**src/rtl/pipe_hazard_ctrl.sv**
```systemverilog
// rtl/pipe_hazard_ctrl.sv - pipeline hazard/stall/flush controller with MDU busy tracking
// Optional feature macro: STALL_PERF_CNT_EN (adds 32-bit saturating stall cycle counter output stall_cnt)
module pipe_hazard_ctrl (
  input  logic       clk,
  input  logic       reset,
  input  logic [4:0] d_rs_addr,
  input  logic [4:0] d_rt_addr,
  input  logic       d_rs_use,
  input  logic       d_rt_use,
  input  logic [4:0] e_wr_addr,
  input  logic       e_wr_late,
  input  logic       d_is_md,
  input  logic       e_md_start,
  input  logic       e_md_div,
  input  logic       exc_req,
  output logic       f_en,
  output logic       d_en,
  output logic       e_en,
  output logic       d_clr,
  output logic       e_clr,
  output logic       m_clr,
  output logic       w_clr,
  output logic       stall,
  output logic       md_busy,
  output logic       md_start_ok,
  output logic       req,
  output logic [1:0] state
`ifdef STALL_PERF_CNT_EN
  ,
  output logic [31:0] stall_cnt
`endif
);

  typedef enum logic [1:0] {
    ST_RUN    = 2'd0,
    ST_MDWAIT = 2'd1,
    ST_FLUSH  = 2'd2
  } state_t;

  localparam logic [3:0] MD_MULT_CYC = 4'd5;
  localparam logic [3:0] MD_DIV_CYC  = 4'd10;

  state_t     r_state;
  state_t     w_state_nxt;
  logic [3:0] r_md_cnt;
  logic [3:0] w_md_cnt_nxt;
  logic       w_req;
  logic       w_stall_ld;
  logic       w_stall_md;
  logic       w_rs_hit;
  logic       w_rt_hit;

  // Exception request is suppressed while the block itself is in reset.
  assign w_req       = exc_req & ~reset;
  assign req         = w_req;
  assign md_busy     = (r_md_cnt != 4'd0);
  // A killed instruction must not start the MDU.
  assign md_start_ok = e_md_start & ~w_req;
  assign state       = r_state;

  // $0 is hardwired to zero, so it never creates a load-use dependency.
  assign w_rs_hit   = d_rs_use & (d_rs_addr != 5'd0) & (d_rs_addr == e_wr_addr);
  assign w_rt_hit   = d_rt_use & (d_rt_addr != 5'd0) & (d_rt_addr == e_wr_addr);
  assign w_stall_ld = (w_rs_hit | w_rt_hit) & e_wr_late;
  assign w_stall_md = d_is_md & (md_busy | e_md_start);

  // MDU countdown: a new accepted op always reloads, otherwise count down to zero.
  always_comb begin
    w_md_cnt_nxt = r_md_cnt;
    if (md_start_ok) begin
      w_md_cnt_nxt = e_md_div ? MD_DIV_CYC : MD_MULT_CYC;
    end else if (r_md_cnt != 4'd0) begin
      w_md_cnt_nxt = r_md_cnt - 4'd1;
    end
  end

  // MDU counter register; exceptions do not abort an in-flight operation.
  always_ff @(posedge clk) begin
    if (reset) begin
      r_md_cnt <= 4'd0;
    end else begin
      r_md_cnt <= w_md_cnt_nxt;
    end
  end

  // FSM state register.
  always_ff @(posedge clk) begin
    if (reset) begin
      r_state <= ST_RUN;
    end else begin
      r_state <= w_state_nxt;
    end
  end

  // Next state: exceptions always (re)enter FLUSH; otherwise track MDU busy.
  always_comb begin
    w_state_nxt = ST_RUN;
    if (w_req) begin
      w_state_nxt = ST_FLUSH;
    end else if (w_md_cnt_nxt != 4'd0) begin
      w_state_nxt = ST_MDWAIT;
    end
  end

  // Enables/clears, priority: reset > exception > flush cycle > stall > run.
  always_comb begin
    f_en  = 1'b1;
    d_en  = 1'b1;
    e_en  = 1'b1;
    d_clr = 1'b0;
    e_clr = 1'b0;
    m_clr = 1'b0;
    w_clr = 1'b0;
    stall = 1'b0;
    if (reset) begin
      f_en  = 1'b0;
      d_en  = 1'b0;
      e_en  = 1'b0;
      d_clr = 1'b1;
      e_clr = 1'b1;
      m_clr = 1'b1;
      w_clr = 1'b1;
    end else if (w_req) begin
      d_clr = 1'b1;
      e_clr = 1'b1;
      m_clr = 1'b1;
    end else if (r_state == ST_FLUSH) begin
      // Kill the wrong-path instruction fetched during the request cycle.
      d_clr = 1'b1;
      e_clr = 1'b1;
    end else if (w_stall_ld | w_stall_md) begin
      f_en  = 1'b0;
      d_en  = 1'b0;
      e_clr = 1'b1;
      stall = 1'b1;
    end
  end

`ifdef STALL_PERF_CNT_EN
  // Saturating count of stalled cycles.
  always_ff @(posedge clk) begin
    if (reset) begin
      stall_cnt <= 32'd0;
    end else if (stall && (stall_cnt != 32'hFFFF_FFFF)) begin
      stall_cnt <= stall_cnt + 32'd1;
    end
  end
`endif

endmodule

```
**config.mk**
```make
export PLATFORM = asap7
export DESIGN_NAME = pipe_hazard_ctrl
export DESIGN_NICKNAME = d
export VERILOG_FILES = /design/src/rtl/pipe_hazard_ctrl.sv
export SDC_FILE = /design/constraint.sdc
export NUM_CORES = 1
export LEC_CHECK = 0
export ABC_AREA = 1
export BUFFER_PORTS_ARGS = -buffer_cell BUFx2_ASAP7_75t_R
export CAP_MARGIN = 20
export CORE_MARGIN = 2
export CORE_UTILIZATION = 45
export CORNER = BC
export DETAILED_ROUTE_END_ITERATION = 6
export GPL_ROUTABILITY_DRIVEN = 0
export PLACE_DENSITY = 0.84
export SKIP_LAST_GASP = 1
export SLEW_MARGIN = 10
export SYNTH_ARGS = -nofsm -noshare
export SYNTH_HDL_FRONTEND = slang
export SYNTH_SLANG_ARGS = --single-unit
```
**constraint.sdc**
```tcl
# times in ps, capacitances in fF
create_clock -name clk -period 160 [get_ports clk]
set_clock_uncertainty 15 [all_clocks]
set_input_delay 8 -clock clk [delete_from_list [all_inputs] [get_ports clk]]
set_output_delay 8 -clock clk [all_outputs]
set_load 5 [all_outputs]
```
==> Word level (Yosys, flattened, before mapping) <==
Index checks and enable logic that the tools add are counted.
{ "classes": {"bitwise_logic": 13, "eq_ne": 3, "add_sub_neg": 1, "muxes": 23, "reduce_logical": 5} }
{ "ops": {"columns": ["operator", "count"], "rows": [
  ["two-way mux 1 bit", 19],
  ["two-way mux 4 bit", 3],
  ["equality test 5 bit", 2],
  ["nonzero test 5 bit", 2],
  ["AND 1 bit", 8],
  ["nonzero test 4 bit", 2],
  ["subtractor 4 x 1 -> 4 bit, second input constant", 1],
  ["bitwise OR 1 bit", 3],
  ["equality test 2 bit, second input constant", 1],
  ["two-way mux 2 bit", 1],
  ["inverter 1 bit", 2],
  ["OR reduction 2 bit", 1]
]} }
{ "totals": {"inputBits": 24, "output_inout_bits": 13, "register_bits": 6} }

==> Depth between registers and ports, before layout <==
{ "depth": {"depth_word": 10, "mapped_depth": 8, "mapped_depth_nobuf": 8} }

==> Worst setup path before layout <==
Ideal clock, no wire load.
{ "synth_path": {"path_kind": "register -> output", "start": "register r_md_cnt[0]", "end": "output f_en", "t_arrival_ps": 168.2, "path_stages_with_launch": 7, "path_slack_ps": -31.2, "required_time_ps": 137.0, "n_path_buf": 1, "path_cell_list": "DFFHQNx1 > AND3x1 > NAND2x1 > OAI21x1 > NAND2x1 > AOI21x1 > BUFx2"} }
{ "synth_between": {"elab_chain_len": 8} }
{ "synth_rtl": {"columns": ["element", "line", "source"], "rows": [
  ["from (decl)", "45", "logic [3:0] r_md_cnt;"],
  ["from (signal assigned)", "82", "r_md_cnt <= w_md_cnt_nxt;"],
  ["nonzero test 4 bit", "56", "assign md_busy = (r_md_cnt != 4'd0);"],
  ["via md_busy", "24", "output logic md_busy,"],
  ["bitwise OR 1 bit", "65", "assign w_stall_md = d_is_md & (md_busy | e_md_start);"],
  ["AND 1 bit", "65", null],
  ["bitwise OR 1 bit", "131", "end else if (w_stall_ld | w_stall_md) begin"],
  ["two-way mux 1 bit (4 in a row)", null, null],
  ["to (decl)", "16", "output logic f_en,"]
]} }
The timed path passes the listed nets, and every way through them passes these cells.

==> Worst setup path in the final report <==
{ "layout_path": {"start": "register r_md_cnt[1]", "end": "output e_clr"} }
{ "layout_between": {"elab_chain_len": 8} }
{ "layout_rtl": {"columns": ["element", "line", "source"], "rows": [
  ["nonzero test 4 bit", "56", null],
  ["bitwise OR 1 bit", "65", null],
  ["AND 1 bit", "65", null],
  ["bitwise OR 1 bit", "131", null],
  ["two-way mux 1 bit", "131", null],
  ["two-way mux 1 bit", "127", "end else if (r_state == ST_FLUSH) begin"],
  ["two-way mux 1 bit", "123", "end else if (w_req) begin"],
  ["two-way mux 1 bit", "115", "if (reset) begin"],
  ["to (decl)", "20", "output logic e_clr,"]
]} }
No other way between the ends.

==> impl_metrics.json <==
{
  "run_status": "complete, but fails checks",
  "violations": "negative setup slack",
  "slowest_delay_ps": 39,
  "drive_above_1_share_pct": 63.20,
  "critPathKind": "reg -> out",
  "grt_pass1_vias": 918,
  "setup_ws_ps": -18.71,
  "required_ps": 137,
  "grt_pass1_wl_um": 415,
  "rows": 15,
  "routed_wirelength_um": 275,
  "first_pass_iters": 2,
  "crit_path_start_kind": "flip-flop",
  "grt_start_max_net_pins": 7,
  "multi_input_area_um2": 6.503,
  "die_w_um": 8.463,
  "syn_inst": 75,
  "slew_headroom_pct": 90.74,
  "clock_path_buffers": 2,
  "synth.avg_cell_area_um2": 0.1196,
  "drtIter0Drc": 5,
  "ys_seq_area_share_pct": 19.51,
  "period_minus_slack_ps": 178.7,
  "dieArea_um2": 71.62,
  "setup_viol": 4,
  "ys_warn_count": 1,
  "via_per_inst": 5.406,
  "fp.dieH_um": 8.463,
  "htree_levels": 1,
  "irDropWorstVdd_uv": 3974,
  "cp_slowest_cell": "DFFHQNx1",
  "fill_cells": 86,
  "regArea_um2": 1.750,
  "clk_pin_slew_ps": 10,
  "wl_m2_um": 73,
  "port_buffers": 36,
  "yosys_register_bits": 6,
  "cts_inserted_buffers": 3,
  "ios": 37,
  "dp_hpwl_um": 230.6,
  "syn-num-nets": 99,
  "leakagePower_uw": 0.008900,
  "core_area_um2": 17.71,
  "via_count": 838,
  "hold_viol": 0,
  "slew_viol_final": 0,
  "cp.arrival_ps": 156,
  "dr_wl_m3_um": 131,
  "hp-class": "in -> reg",
  "worstPathMaxFanout": 2,
  "powerDensity_nw_per_um2": 17910,
  "drc_errors": 0,
  "clock-sinks": 6,
  "end_kind": "output port",
  "initial_core_util_pct": 50.62,
  "cp_cell_sequence": "AND3x4 -> NAND2x2 -> OAI21x1 -> BUFx3 -> NAND3x1 -> BUFx3",
  "pre_cts_ws_ps": -1.653,
  "worst_pin_slew_ps": 29.65,
  "areaGrowthSynthToFinish_pct": 55.77,
  "total_power_uw": 250.1,
  "ant_nets": 0,
  "tritoncts": "done",
  "finalSetupTns_ps": -71.08,
  "cpMostUsedCell": "BUFx3",
  "synth_area_um2": 8.967,
  "rsz0062_at_grt": "true",
  "fin_hold_ws_ps": 7.535,
  "timing.final.crit_share_pct": 111.7,
  "clk_latency_ps": 26,
  "final_nets": 151,
  "fmax_mhz": 5596,
  "diodes": 0,
  "maxCapViolCount": 0,
  "wire_per_inst_um": 1.774,
  "grt.overflow.total": 0,
  "m4_wirelength_um": 38,
  "yosysUniqueCellTypes": 21,
  "root_buffer": "BUFx2",
  "grtUsageTotal_pct": 4.755
}
per-stage QoR:
step / area, um^2 / utilization, % / cells
global placement: 12.87 / 72.67 / 144
finish: 13.97 / 78.85 / 155
floorplan: 9.156 / - / 75
global route: 13.97 / 78.85 / 155
detailed placement: 12.87 / 72.67 / 144
CTS: 13.89 / 78.44 / 155
placed cells by master (no fill, tap or decap), drive strengths merged:
master,netlist,routed
NAND3,3,3
AND2,3,3
INV,13,13
AND3,4,4
BUF,3,53
AO21,3,3
DFFHQN,6,6
XNOR2,8,8
NOR2,9,9
NAND2,7,7
OA21,3,3
OAI21,3,3
NOR3,3,3
AOI21,7,7
metal layers:
layer	track usage [%]	share of wire, %	vias to the layer above
M5	2.990	12	0
M6	0	0	0
M4	3.190	14	27
M7	0	0	-
M3	10.78	48	53
M1	-	-	335
M2	6.269	27	423
layout make-up:
cell class,count,area share [%]
tap,30,6.263
multi-input combinational,53,46.56
inverter,13,4.802
timing repair buffer,50,28.29
clock buffer,3,1.566
sequential,6,12.53
cells in the mapped netlist (all sizes together):
cell    instances  area (um^2)
INV            13       0.6707
NOR2            9       0.9040
XNOR2           8        1.283
AOI21           7       0.8165
NAND2           7       0.6124
DFFHQN          6        1.750
AND3            4       0.4666
AND2            3       0.2624
AO21            3       0.2916
BUF             3       0.2916
NAND3           3       0.4811
NOR3            3       0.4811
OA21            3       0.3062
OAI21           3       0.3499
logic make-up after synthesis:
family / count (synthesis) / share of synthesized area [%]
flip-flops: 6 / 19.51
XOR/XNOR: 8 / 14.31
AND/OR/NAND/NOR: 29 / 35.77
buffers and inverters: 16 / 10.73
AO/OA/AOI/OAI: 16 / 19.67
report_power, final:
part / internal (uW) / total (uW) / switching, uW
logic: 69.3 / 138 / 68.9
clock network: 24.9 / 46.2 / 21.2
registers: 62.5 / 65.8 / 3.39
total: 157 / 250 / 93.5
timing repair:
| item | 4_1_cts | 5_1_grt |
|---|---|---|
| setup buffers | 3 | 1 |
| setup endpoints to repair | 5 | 5 |
| hold buffers | 6 | 0 |
| hold endpoints to repair | 6 | 0 |
| resized for setup | 9 | 2 |
| gates cloned | 0 | 0 |
| pin swaps | 6 | 4 |
registers in the layout, indices dropped and copies added (netlist names):
name	cells
state	2
r_md_cnt	4
path summary, 6_finish.rpt:
kind / startpoint / endpoint / slack, ps / depth (start not counted)
max: r_md_cnt[1]$_SDFF_PP0_ / e_clr / -19 / 6
min reg2reg: r_md_cnt[3]$_SDFF_PP0_ / r_md_cnt[1]$_SDFF_PP0_ / 56 / 4
min: reset / r_md_cnt[0]$_SDFF_PP0_ / 8 / 4
max reg2reg: r_md_cnt[0]$_SDFF_PP0_ / state[0]$_SDFF_PP0_ / 4 / 7
critical path, delay by kind of cell, from the launching register on:
family	cells	cell delay, ps
buffers and inverters	2	33
DFF	1	39
and+or+nand+nor	3	44
AOI/OAI and AO/OA	1	10
(Power assumes the default switching activity.)
